<file path="src/rtl/fetch_sequencer.sv">
// Fetch-stage control: decides each cycle whether fetch runs sequentially, redirects to a branch
// or loop target, or is parked in IDLE/HALT. All outputs are registered.
// Optional hardware loop support is built when FETCH_HWLOOP_EN is defined.
module fetch_sequencer #(
  parameter int unsigned InstSize = 24,
  localparam int unsigned AW = InstSize + 8
) (
  input  logic          clk_i,
  input  logic          reset_i,
  input  logic          start_i,
  input  logic [AW-1:0] fetch_pc_i,
  input  logic          branch_en_i,
  input  logic [AW-1:0] branch_target_i,
  input  logic          halt_inst_i,
  input  logic [AW-1:0] halt_pc_i,
  input  logic          loop_set_i,
  input  logic [AW-1:0] loop_begin_i,
  input  logic [AW-1:0] loop_end_i,
  input  logic [15:0]   loop_count_i,
  output logic          pc_wr_en_o,
  output logic [AW-1:0] new_pc_o,
  output logic          flush_o,
  output logic          running_o,
  output logic          halted_o,
  output logic          loop_active_o
);

  typedef enum logic [1:0] {StIdle, StRun, StRedir, StHalt} state_e;

  state_e        state_q;
  logic          pc_wr_en_q;
  logic [AW-1:0] new_pc_q;
  logic          flush_q;
  logic          running_q;
  logic          halted_q;

  logic          loop_back;
  logic [AW-1:0] loop_pc;
  logic [AW-1:0] redir_pc;

`ifdef FETCH_HWLOOP_EN
  logic [AW-1:0] loop_begin_q;
  logic [AW-1:0] loop_end_q;
  logic [15:0]   remaining_q;
  logic          loop_active_q;

  // Loop-back only fires from RUN when no higher-priority event or reprogramming is pending.
  assign loop_back = (state_q == StRun) && !halt_inst_i && !branch_en_i && !loop_set_i &&
                     loop_active_q && (fetch_pc_i == loop_end_q) && (remaining_q > 16'd1);
  assign loop_pc   = loop_begin_q;

  // Loop registers: programming wins over a same-cycle decrement.
  always_ff @(posedge clk_i or posedge reset_i) begin
    if (reset_i) begin
      loop_begin_q  <= '0;
      loop_end_q    <= '0;
      remaining_q   <= '0;
      loop_active_q <= 1'b0;
    end else if (loop_set_i) begin
      loop_begin_q  <= loop_begin_i;
      loop_end_q    <= loop_end_i;
      remaining_q   <= loop_count_i;
      loop_active_q <= (loop_count_i > 16'd1);
    end else if (loop_back) begin
      remaining_q   <= remaining_q - 16'd1;
      loop_active_q <= (remaining_q > 16'd2);
    end
  end

  assign loop_active_o = loop_active_q;
`else
  logic unused_loop_inputs;
  assign unused_loop_inputs = ^{fetch_pc_i, loop_set_i, loop_begin_i, loop_end_i, loop_count_i};
  assign loop_back     = 1'b0;
  assign loop_pc       = '0;
  assign loop_active_o = 1'b0;
`endif

  // Redirect target: a branch always beats a loop-back.
  always_comb begin
    redir_pc = loop_pc;
    if (branch_en_i) redir_pc = branch_target_i;
  end

  // Sequencer FSM with registered redirect/flush/status outputs.
  always_ff @(posedge clk_i or posedge reset_i) begin
    if (reset_i) begin
      state_q    <= StIdle;
      pc_wr_en_q <= 1'b1;
      new_pc_q   <= '0;
      flush_q    <= 1'b1;
      running_q  <= 1'b0;
      halted_q   <= 1'b0;
    end else begin
      case (state_q)
        StIdle: begin
          if (start_i) begin
            state_q    <= StRun;
            pc_wr_en_q <= 1'b0;
            flush_q    <= 1'b0;
            running_q  <= 1'b1;
          end
        end
        StRun: begin
          if (halt_inst_i) begin
            state_q    <= StHalt;
            pc_wr_en_q <= 1'b1;
            new_pc_q   <= halt_pc_i;
            flush_q    <= 1'b1;
            running_q  <= 1'b0;
            halted_q   <= 1'b1;
          end else if (branch_en_i || loop_back) begin
            state_q    <= StRedir;
            pc_wr_en_q <= 1'b1;
            new_pc_q   <= redir_pc;
            flush_q    <= 1'b1;
            running_q  <= 1'b0;
          end else begin
            pc_wr_en_q <= 1'b0;
            flush_q    <= 1'b0;
          end
        end
        StRedir: begin
          // Halt here is wrong-path; only a fresh branch re-enters REDIR.
          if (branch_en_i) begin
            new_pc_q <= branch_target_i;
          end else begin
            state_q    <= StRun;
            pc_wr_en_q <= 1'b0;
            flush_q    <= 1'b1;  // squashes the slot fetched before the delayed redirect lands
            running_q  <= 1'b1;
          end
        end
        StHalt: ;
        default: state_q <= StIdle;
      endcase
    end
  end

  assign pc_wr_en_o = pc_wr_en_q;
  assign new_pc_o   = new_pc_q;
  assign flush_o    = flush_q;
  assign running_o  = running_q;
  assign halted_o   = halted_q;

endmodule
</file>
<file path="config.mk">
export PLATFORM = asap7
export DESIGN_NAME = fetch_sequencer
export DESIGN_NICKNAME = d
export VERILOG_FILES = /design/src/rtl/fetch_sequencer.sv
export SDC_FILE = /design/constraint.sdc
export NUM_CORES = 1
export LEC_CHECK = 0
export ABC_CLOCK_PERIOD_IN_PS = 510
export BUFFER_PORTS_ARGS = -buffer_cell BUFx2_ASAP7_75t_R
export CAP_MARGIN = 10
export CORE_MARGIN = 1
export CORE_UTILIZATION = 45
export CORNER = TC
export CTS_BUF_LIST = BUFx8_ASAP7_75t_R BUFx16f_ASAP7_75t_R
export CTS_CLUSTER_DIAMETER = 50
export DETAILED_ROUTE_END_ITERATION = 7
export GPL_TIMING_DRIVEN = 0
export PLACE_DENSITY = 0.87
export RECOVER_POWER = 50
export SLEW_MARGIN = 20
export SYNTH_ARGS = -nofsm -noshare
export SYNTH_HDL_FRONTEND = slang
export SYNTH_SLANG_ARGS = --single-unit
</file>
<file path="constraint.sdc">
# times in ps, capacitances in fF
create_clock -name clk_i -period 510 [get_ports clk_i]
set_clock_uncertainty 10 [all_clocks]
set_input_delay 51 -clock clk_i [delete_from_list [all_inputs] [get_ports clk_i]]
set_output_delay 51 -clock clk_i [all_outputs]
set_load 2 [all_outputs]
</file>
==> results.sh, run 1 <==
export IMPL_path_cells="INVx3 > BUFx3 > OAI21x1 > BUFx2 > AO21x1 > OA21x2"
export IMPL_numPortBuffers=104
export IMPL_slowest_stage="DFFASRHQNx1"
export IMPL_critPathTopFamily="buffers and inverters"
export IMPL_arrival_ps=290
export IMPL_placed_cells=500
export IMPL_row_count=33
export IMPL_yosys_warnings=1
export IMPL_route_m4_wl_um=109
export IMPL_grt_pass1_vias=3216
export IMPL_ctsResizeCount=0
export IMPL_max_vdd_ir_drop_mv=2.410
export IMPL_synth_distinct_cells=20
export IMPL_yosysTopAreaCell="DFFASRHQNx1"
export IMPL_hold_class="primary input to flip-flop"
export IMPL_numCtsBuffers=5
export IMPL_core_um2=79.87
export IMPL_synthTopCellsByArea="DFFASRHQNx1, OA211x2, OA21x2"
export IMPL_postCtsSetupRepairBufs=0
export IMPL_fin_cells=507
export IMPL_synth_cells=292
export IMPL_finalSetupTns_ps=0
export IMPL_final_seq_area_um2=14.41
export IMPL_synth_comb_area_leader="compound AO/OA/AOI/OAI gates"
export IMPL_finalSetupViolCount=0
export IMPL_period_minus_slack_ps=269.8
export IMPL_slew_violations=0
export IMPL_drv_cap=0
export IMPL_p_clk_share_pct=15.7
export IMPL_clock_sinks=38
export IMPL_finalPower_uw=448.5
export IMPL_synth_common_cells="INVx1, DFFASRHQNx1, AO21x1, OA211x2, OR3x1"
export IMPL_cts_max_level=2
export IMPL_drc=0
export IMPL_combPwrFrac_pct=48.1
export IMPL_cp_start_kind="flip-flop"
export IMPL_multi_input_area_um2=17.70
export IMPL_clockBufferDepth=2
export IMPL_cts_tree="done"
export IMPL_synth_compound_area_share_pct=30.92
export IMPL_drive_above_1_share_pct=56.24
export IMPL_insertion_delay_ps=47
export IMPL_rsz0062_at_grt="no"
export IMPL_hold_buffers=0
export IMPL_cp_end_kind="flip-flop"
export IMPL_yosysMostFrequentCell="INVx1"
export IMPL_worstSetupPathType="flip-flop to flip-flop"
export IMPL_avgViaCountPerCell=6.365
export IMPL_grtUsageTotal_pct=9.084
export IMPL_max_freq_mhz=3707
export IMPL_p_int_uw=310.9
export IMPL_wl_m2_um=321
export IMPL_cp_required_ps=530
export IMPL_seqPwrFrac_pct=36.2
export IMPL_synth_fa_ha_area_share_pct=0
export IMPL_maxSlewHeadroom_pct=57.63
export IMPL_cp_buffers_inverters=3
export IMPL_drtIter0Drc=79
export IMPL_synth_async_reset_ratio_pct=100.0
export IMPL_synthToLayoutAreaGrowth_pct=33.59
export IMPL_placed_area_um2=48.08
export IMPL_syn_avg_cell_area_um2=0.1256
export IMPL_yosys_area_share_simple_pct=17.33
export IMPL_overflow=0
export IMPL_ant_nets=0
export IMPL_dp_hpwl_um=714.7
export IMPL_die_y_um=11.03
export IMPL_wl_um=892
export IMPL_wl_per_cell_um=1.759
export IMPL_fin_hold_ws_ps=20.65
export IMPL_min_period_over_period_pct=52.90
export IMPL_cpPeakStageDelay_ps=80
export IMPL_root_buffer="BUFx8"
export IMPL_synth_top_area_share_pct=39.27
export IMPL_outcome="complete, no violations"
export IMPL_clk_pin_slew_worst_paths_ps=15
export IMPL_antennaDiodeCount=0
export IMPL_nets=623
export IMPL_die_area_um2=121.6
export IMPL_synth_xor_area_share_pct=0
export IMPL_num_vias=3227
export IMPL_fill_cells=477
export IMPL_wl_m3_um=409
export IMPL_p_per_area_mw_per_mm2=9152
export IMPL_synth_flop_cell="DFFASRHQNx1"
export IMPL_io_pins=219
export IMPL_crit_fanout=10
export IMPL_chipWidth_um=11.03
export IMPL_grt_max_degree=24
export IMPL_worstMarginPinSlew_ps=135.6
export IMPL_swShare_pct=30.67
export IMPL_synth_area_um2=36.68
export IMPL_switching_power_uw=137.6
export IMPL_gp_congestion=0.5260
export IMPL_grt_pass1_wl_mm=1.446
export IMPL_hold_violations=0
export IMPL_dr_pass1_iters=3
export IMPL_leakage_nw=38.84
export IMPL_synth_seq_cells=38
export IMPL_ys_seq_area_share_pct=39.27
export IMPL_finalInstanceArea_um2=49.00
export IMPL_initial_core_util_pct=45.93
registers in the layout, indices dropped and copies added, names as in the netlist:
register	count
halted_o	1
running_o	1
pc_wr_en_o	1
flush_o	1
new_pc_o	32
state_q	2
worst register-to-register path, stage delays in order (launching register included):
cell and delay [ps]:
DFFASRHQNx1 80, INVx3 20, BUFx3 31, OAI21x1 26, BUFx2 40, AO21x1 25, OA21x2 21
cell type report:
type | instances | area share, %
repair buffers | 105 | 15.62
multi-input cells | 182 | 36.12
clock buffers | 6 | 2.142
clock inverters | 1 | 0.1488
flip-flops and latches | 38 | 29.40
well taps | 66 | 3.927
plain buffers | 30 | 5.534
inverters | 40 | 3.630
tie cells | 39 | 3.481
power by group through the flow:
| stage | clock [mW] | sequential (mW) | combinational, mW |
|---|---|---|---|
| 2_1_floorplan | 0 | 0.163 | 0.149 |
| 5_1_grt | 0.0735 | 0.165 | 0.226 |
| 6_report | 0.0702 | 0.163 | 0.216 |
| 3_5_place_dp | 0 | 0.165 | 0.217 |
| 4_1_cts | 0.0703 | 0.163 | 0.218 |
| 3_3_place_gp | 0 | 0.164 | 0.214 |
metal layers:
metal / vias up / part of all wire, % / GRT usage (%)
M3: 250 / 46 / 17.55
M2: 1678 / 36 / 19.79
M7: - / 0 / 0
M5: 0 / 5.7 / 4.164
M4: 56 / 12 / 3.187
M6: 0 / 0 / 0
M1: 1243 / - / -
placed cells by master, fill, tap and decap left out:
cell type,count
OA22x2,1
TIELOx1,1
TIEHIx1,38
AND2x2,33
BUFx2,127
NOR2x2,1
OA21x2,34
AO21x1,35
BUFx6f,7
OA211x2,35
OAI21x1,4
BUFx3,1
AND3x1,1
INVx1,39
DFFASRHQNx1,38
INVx3,2
AOI21x1,1
OR3x1,35
NAND2x1,1
BUFx8,6
OR2x2,1
cell families after synthesis:
| logic type | Yosys count |
|---|---|
| AO/OA/AOI/OAI | 110 |
| buffers and inverters | 70 |
| flip-flops | 38 |
| other | 2 |
| AND/OR/NAND/NOR | 72 |
worst paths after layout:
kind,start,end,slack (ps),depth (start not counted)
hold reg to reg,running_o$_DFFE_PP0P_,running_o$_DFFE_PP0P_,51,1
setup reg to reg,state_q[0]$_DFFE_PP0P_,new_pc_o[13]$_DFFE_PP0P_,240,6
hold / removal,start_i,state_q[0]$_DFFE_PP0P_,21,3
min in group asynchronous,reset_i,new_pc_o[0]$_DFFE_PP0P_,23,2
setup / recovery,state_q[0]$_DFFE_PP0P_,new_pc_o[13]$_DFFE_PP0P_,240,6
max in group asynchronous,reset_i,flush_o$_DFFE_PP1P_,333,3
per-stage QoR:
| stage | setup slack [ps] | utilization, % |
|---|---|---|
| after floorplan | 267.5 | - |
| after global placement | 246.9 | 59.86 |
| after detailed placement | 246.2 | 60.20 |
| after CTS | 241.4 | 61.61 |
| after global routing | 231.1 | 61.35 |
| final | 240.2 | 61.35 |
(Power assumes the default switching activity.)
==> run 2, diff against run 1 <==
ABC_CLOCK_PERIOD_IN_PS = 280   (was 510)
CORE_UTILIZATION = 43   (was 45)
PLACE_DENSITY = 0.83   (was 0.87)
clock period = 280 ps   (was 510 ps; I/O delays follow)
==> run 2 against run 1 <==
  * Utilization is 1.1 points lower
  * Non-clock buffer count up 3
  * Design area grew 0.65%
  * Sequential power grew 82%
  * Worst hold slack got worse by 5.3 ps
  * Critical endpoint unchanged
==> results.sh, run 2 (synthesis gave the netlist of run 1 again) <==
export IMPL_avgViaCountPerCell=6.321
export IMPL_dp_hpwl_um=723.8
export IMPL_num_vias=3230
export IMPL_insertion_delay_ps=48
export IMPL_drv_cap=0
export IMPL_cp_required_ps=300
export IMPL_cp_start_kind="flip-flop"
export IMPL_finalSetupTns_ps=0
export IMPL_die_area_um2=126.2
export IMPL_cts_max_level=2
export IMPL_rsz0062_at_grt="no"
export IMPL_hold_class="primary input to flip-flop"
export IMPL_initial_core_util_pct=44.85
export IMPL_crit_fanout=10
export IMPL_finalPower_uw=818.4
export IMPL_wl_m2_um=331
export IMPL_layout_common_cells="BUFx2, INVx1, DFFASRHQNx1, TIEHIx1"
export IMPL_setup_ws_ps=17.82
export IMPL_fin_hold_ws_ps=15.36
export IMPL_wl_um=912
export IMPL_largest_reg_flops=32
export IMPL_numPortBuffers=104
export IMPL_gp_congestion=0.5411
export IMPL_ant_nets=0
export IMPL_grt_pass1_vias=3307
export IMPL_worstSetupPathType="flip-flop to flip-flop"
export IMPL_hold_violations=0
export IMPL_cts_tree="done"
export IMPL_numCtsBuffers=5
export IMPL_p_per_area_mw_per_mm2=16590
export IMPL_outcome="complete, no violations"
export IMPL_grt_pass1_wl_mm=1.482
export IMPL_min_period_over_period_pct=93.64
export IMPL_cp_end_kind="flip-flop"
export IMPL_row_count=33
export IMPL_wl_per_cell_um=1.785
export IMPL_slew_violations=0
export IMPL_clock_sinks=38
export IMPL_dr_pass1_iters=3
export IMPL_arrival_ps=283
export IMPL_pre_cts_slack_ps=13.81
export IMPL_finalSetupViolCount=0
export IMPL_placed_cells=500
export IMPL_clockBufferDepth=2
export IMPL_final_common_cell="BUFx2"
export IMPL_fin_cells=511
export IMPL_antennaDiodeCount=0
export IMPL_max_vdd_ir_drop_mv=4.705
export IMPL_io_pins=219
export IMPL_drive_above_1_share_pct=56.40
export IMPL_route_m4_wl_um=118
export IMPL_max_freq_mhz=3814
export IMPL_core_um2=81.79
export IMPL_worstMarginPinSlew_ps=154.1
export IMPL_chipWidth_um=11.24
export IMPL_synthToLayoutAreaGrowth_pct=34.46
export IMPL_clk_pin_slew_worst_paths_ps=15
export IMPL_drc=0
export IMPL_grtUsageTotal_pct=9.064
export IMPL_wl_m3_um=411
export IMPL_drtIter0Drc=107
export IMPL_ctsResizeCount=0
export IMPL_leakage_nw=39.38
export IMPL_die_y_um=11.24
export IMPL_maxSlewHeadroom_pct=51.85
export IMPL_grt_max_degree=22
export IMPL_period_minus_slack_ps=262.2
export IMPL_nets=626
export IMPL_overflow=0
export IMPL_root_buffer="BUFx8"
-- run 2: changes by cell type in the layout (fill, tap and decap cells not counted), sizes merged --
| cell | previous run | this run |
|---|---|---|
| INV | 41 | 42 |
| BUF | 141 | 144 |
-- run 2: layout make-up --
cell class / count / area [um2]
fill: 478 / 32.47
tap: 66 / 1.925
inverter: 40 / 1.779
sequential: 38 / 14.41
clock inverter: 2 / 0.1021
tie: 39 / 1.706
timing repair buffer: 108 / 7.946
multi-input combinational: 182 / 17.70
clock buffer: 6 / 1.050
buffer: 30 / 2.712
-- run 2: worst paths after layout --
check,startpoint,slack [ps],cells after the start,endpoint
worst max register to register,state_q[1]$_DFFE_PP0P_,18,5,new_pc_o[13]$_DFFE_PP0P_
worst min register to register,running_o$_DFFE_PP0P_,50,1,running_o$_DFFE_PP0P_
max in group asynchronous,reset_i,105,4,flush_o$_DFFE_PP1P_
worst max-delay path,state_q[1]$_DFFE_PP0P_,18,5,new_pc_o[13]$_DFFE_PP0P_
worst min-delay path,start_i,15,4,state_q[0]$_DFFE_PP0P_
min in group asynchronous,reset_i,20,3,halted_o$_DFFE_PP0P_
-- run 2: per-stage QoR --
step | area (um2) | util [%]
2_1_floorplan | 38.30 | -
3_3_place_gp | 47.81 | 58.45
3_5_place_dp | 48.08 | 58.79
4_1_cts | 49.38 | 60.37
5_1_grt | 49.32 | 60.30
6_report | 49.32 | 60.30
-- run 2: worst max-delay path, cell delays in order (launching register included) --
cell and delay [ps]:
DFFASRHQNx1 68, INVx1 25, AND3x1 52, BUFx2 44, OR3x1 23, OA21x2 22
-- run 2: where the power goes --
group | leakage, nW | switching, mW | total (mW) | internal, mW
clock | 1.51 | 0.0553 | 0.130 | 0.0742
combinational | 30.8 | 0.174 | 0.393 | 0.219
sequential | 7.06 | 0.0222 | 0.296 | 0.274
-- run 2: timing repair --
action	CTS	global route
setup buffers	0	1
endpoints found under the hold margin	18	0
hold buffers	2	0
endpoints found under the setup margin	0	1
-- run 2: routing by layer --
layer	share of wire, %	GRT usage, %	vias up
M6	0	0	0
M3	45	17.87	239
M4	13	3.970	62
M2	36	19.31	1679
M5	5.5	3.385	0
M1	-	-	1250
M7	0	0	-
==> run 3, diff against run 2 <==
PLACE_DENSITY = 0.81   (was 0.83)
SKIP_CTS_REPAIR_TIMING = 1   (was not set)
==> run 3 against run 2 <==
  * Global-route usage shrank 0.13 points
  * Power shrank 1.8%
  * First-iteration DRC count shrank 44%
  * Fmax shrank 2.7%
  * Sequential power is essentially flat
  * Largest power group unchanged
  * Critical endpoint unchanged
  * Design area shrank 0.68%
==> results.sh, run 3 (synthesis gave the netlist of run 1 again) <==
export IMPL_avgViaCountPerCell=6.363
export IMPL_cts_max_level=2
export IMPL_fill_cells=485
export IMPL_r2r_cells=6
export IMPL_wl_um=888
export IMPL_gp_congestion=0.5267
export IMPL_initial_core_util_pct=44.85
export IMPL_final_common_cell="BUFx2"
export IMPL_grt_pass1_wl_mm=1.448
export IMPL_numCtsBuffers=5
export IMPL_insertion_delay_ps=47
export IMPL_r2r_end="new_pc_o[13]$_DFFE_PP0P_"
export IMPL_fin_hold_ws_ps=16.21
export IMPL_cp_required_ps=300
export IMPL_drv_cap=0
export IMPL_antennaDiodeCount=0
export IMPL_max_freq_mhz=3713
export IMPL_row_count=33
export IMPL_layout_common_cells="BUFx2, INVx1, DFFASRHQNx1, TIEHIx1"
export IMPL_p_per_area_mw_per_mm2=16400
export IMPL_die_y_um=11.24
export IMPL_p_int_uw=554.7
export IMPL_die_area_um2=126.2
export IMPL_finalPower_uw=803.5
export IMPL_largest_reg_flops=32
export IMPL_clock_sinks=38
export IMPL_cp_start_kind="flip-flop"
export IMPL_grtUsageTotal_pct=8.939
export IMPL_swShare_pct=30.96
export IMPL_hold_class="primary input to flip-flop"
export IMPL_clk_pin_slew_worst_paths_ps=14
export IMPL_nets=625
export IMPL_finalSetupTns_ps=0
export IMPL_dp_hpwl_um=713.5
export IMPL_grt_pass1_vias=3211
export IMPL_slew_violations=0
export IMPL_holdPathStages=4
export IMPL_cp_end_kind="flip-flop"
export IMPL_combPwrFrac_pct=49.1
export IMPL_p_clk_share_pct=14.1
export IMPL_switching_power_uw=248.7
export IMPL_min_period_over_period_pct=96.20
export IMPL_finalSetupViolCount=0
export IMPL_max_vdd_ir_drop_mv=4.409
export IMPL_worstSetupPathType="flip-flop to flip-flop"
export IMPL_drc=0
export IMPL_hold_path_end="state_q[0]$_DFFE_PP0P_"
export IMPL_ant_nets=0
export IMPL_overflow=0
export IMPL_grt_max_degree=22
export IMPL_rsz0062_at_grt="no"
export IMPL_reg2reg_slack_ps=11
export IMPL_leakage_nw=38.71
export IMPL_arrival_ps=289
export IMPL_drive_above_1_share_pct=55.98
export IMPL_crit_fanout=10
export IMPL_synthToLayoutAreaGrowth_pct=33.55
export IMPL_clockBufferDepth=2
export IMPL_dr_pass1_iters=3
export IMPL_period_minus_slack_ps=269.3
export IMPL_drtIter0Drc=60
export IMPL_worstMarginPinSlew_ps=152.3
export IMPL_num_vias=3239
export IMPL_hold_violations=0
export IMPL_outcome="complete, no violations"
export IMPL_maxSlewHeadroom_pct=52.41
export IMPL_hp_start="start_i"
export IMPL_timing_rr_start="state_q[0]$_DFFE_PP0P_"
export IMPL_io_pins=219
export IMPL_chipWidth_um=11.24
export IMPL_root_buffer="BUFx8"
export IMPL_seqPwrFrac_pct=36.9
export IMPL_wl_per_cell_um=1.745
export IMPL_numPortBuffers=104
export IMPL_cts_tree="done"
export IMPL_core_um2=81.79
-- run 3: cell count changes in the layout (fill, tap and decap cells not counted) --
cell    previous run  this run
BUFx6f             8         7
BUFx8              6         5
INVx1             40        41
INVx2              1         0
-- run 3: power by group through the flow --
stage,clock network [mW],logic [mW],registers [mW]
detailed placement,0,0.395,0.301
global route,0.119,0.414,0.300
finish,0.113,0.394,0.296
floorplan,0,0.272,0.298
global placement,0,0.391,0.299
CTS,0.114,0.397,0.297
-- run 3: worst max-delay path by stage --
stage / start / to / slack [ps]
detailed placement: state_q[0]$_DFFE_PP0P_ / new_pc_o[17]$_DFFE_PP0P_ / 14
CTS: state_q[0]$_DFFE_PP0P_ / new_pc_o[11]$_DFFE_PP0P_ / 10
finish: state_q[0]$_DFFE_PP0P_ / new_pc_o[13]$_DFFE_PP0P_ / 11
global route: state_q[0]$_DFFE_PP0P_ / new_pc_o[17]$_DFFE_PP0P_ / 1
global placement: state_q[0]$_DFFE_PP0P_ / new_pc_o[11]$_DFFE_PP0P_ / 15
floorplan: state_q[0]$_DFFE_PP0P_ / new_pc_o[0]$_DFFE_PP0P_ / 37
-- run 3: stage by stage --
| step | instances | worst slack [ps] | util [%] | area [um2] |
|---|---|---|---|---|
| after floorplan | 329 | 37.46 | - | 38.30 |
| after global placement | 499 | 14.70 | 58.45 | 47.81 |
| after detailed placement | 500 | 14.08 | 58.79 | 48.08 |
| after CTS | 507 | 10.32 | 59.96 | 49.05 |
| after global routing | 509 | 1.047 | 59.89 | 48.99 |
| final | 509 | 10.65 | 59.89 | 48.99 |
-- run 3: final cells by class --
cell class | count | area, um2 | area share (%)
plain buffers | 30 | 2.712 | 5.536
repair buffers | 107 | 7.800 | 15.92
inverters | 40 | 1.779 | 3.631
well taps | 66 | 1.925 | 3.929
clock inverters | 2 | 0.08748 | 0.1786
clock buffers | 5 | 0.8748 | 1.786
flip-flops and latches | 38 | 14.41 | 29.40
tie cells | 39 | 1.706 | 3.482
multi-input cells | 182 | 17.70 | 36.13
-- run 3: metal layers --
layer	vias up	track usage, %	routed length (um)
M6	0	0	0
M4	57	3.841	122
M5	0	3.016	49
M2	1674	20.03	321
M7	-	0	0
M3	261	17.13	395
M1	1247	-	-
-- run 3: worst max-delay path: stages (launching register included) --
cell and delay (ps):
DFFASRHQNx1 79, INVx3 20, BUFx3 30, OAI21x1 26, BUFx2 41, AO21x1 24, OA21x2 21
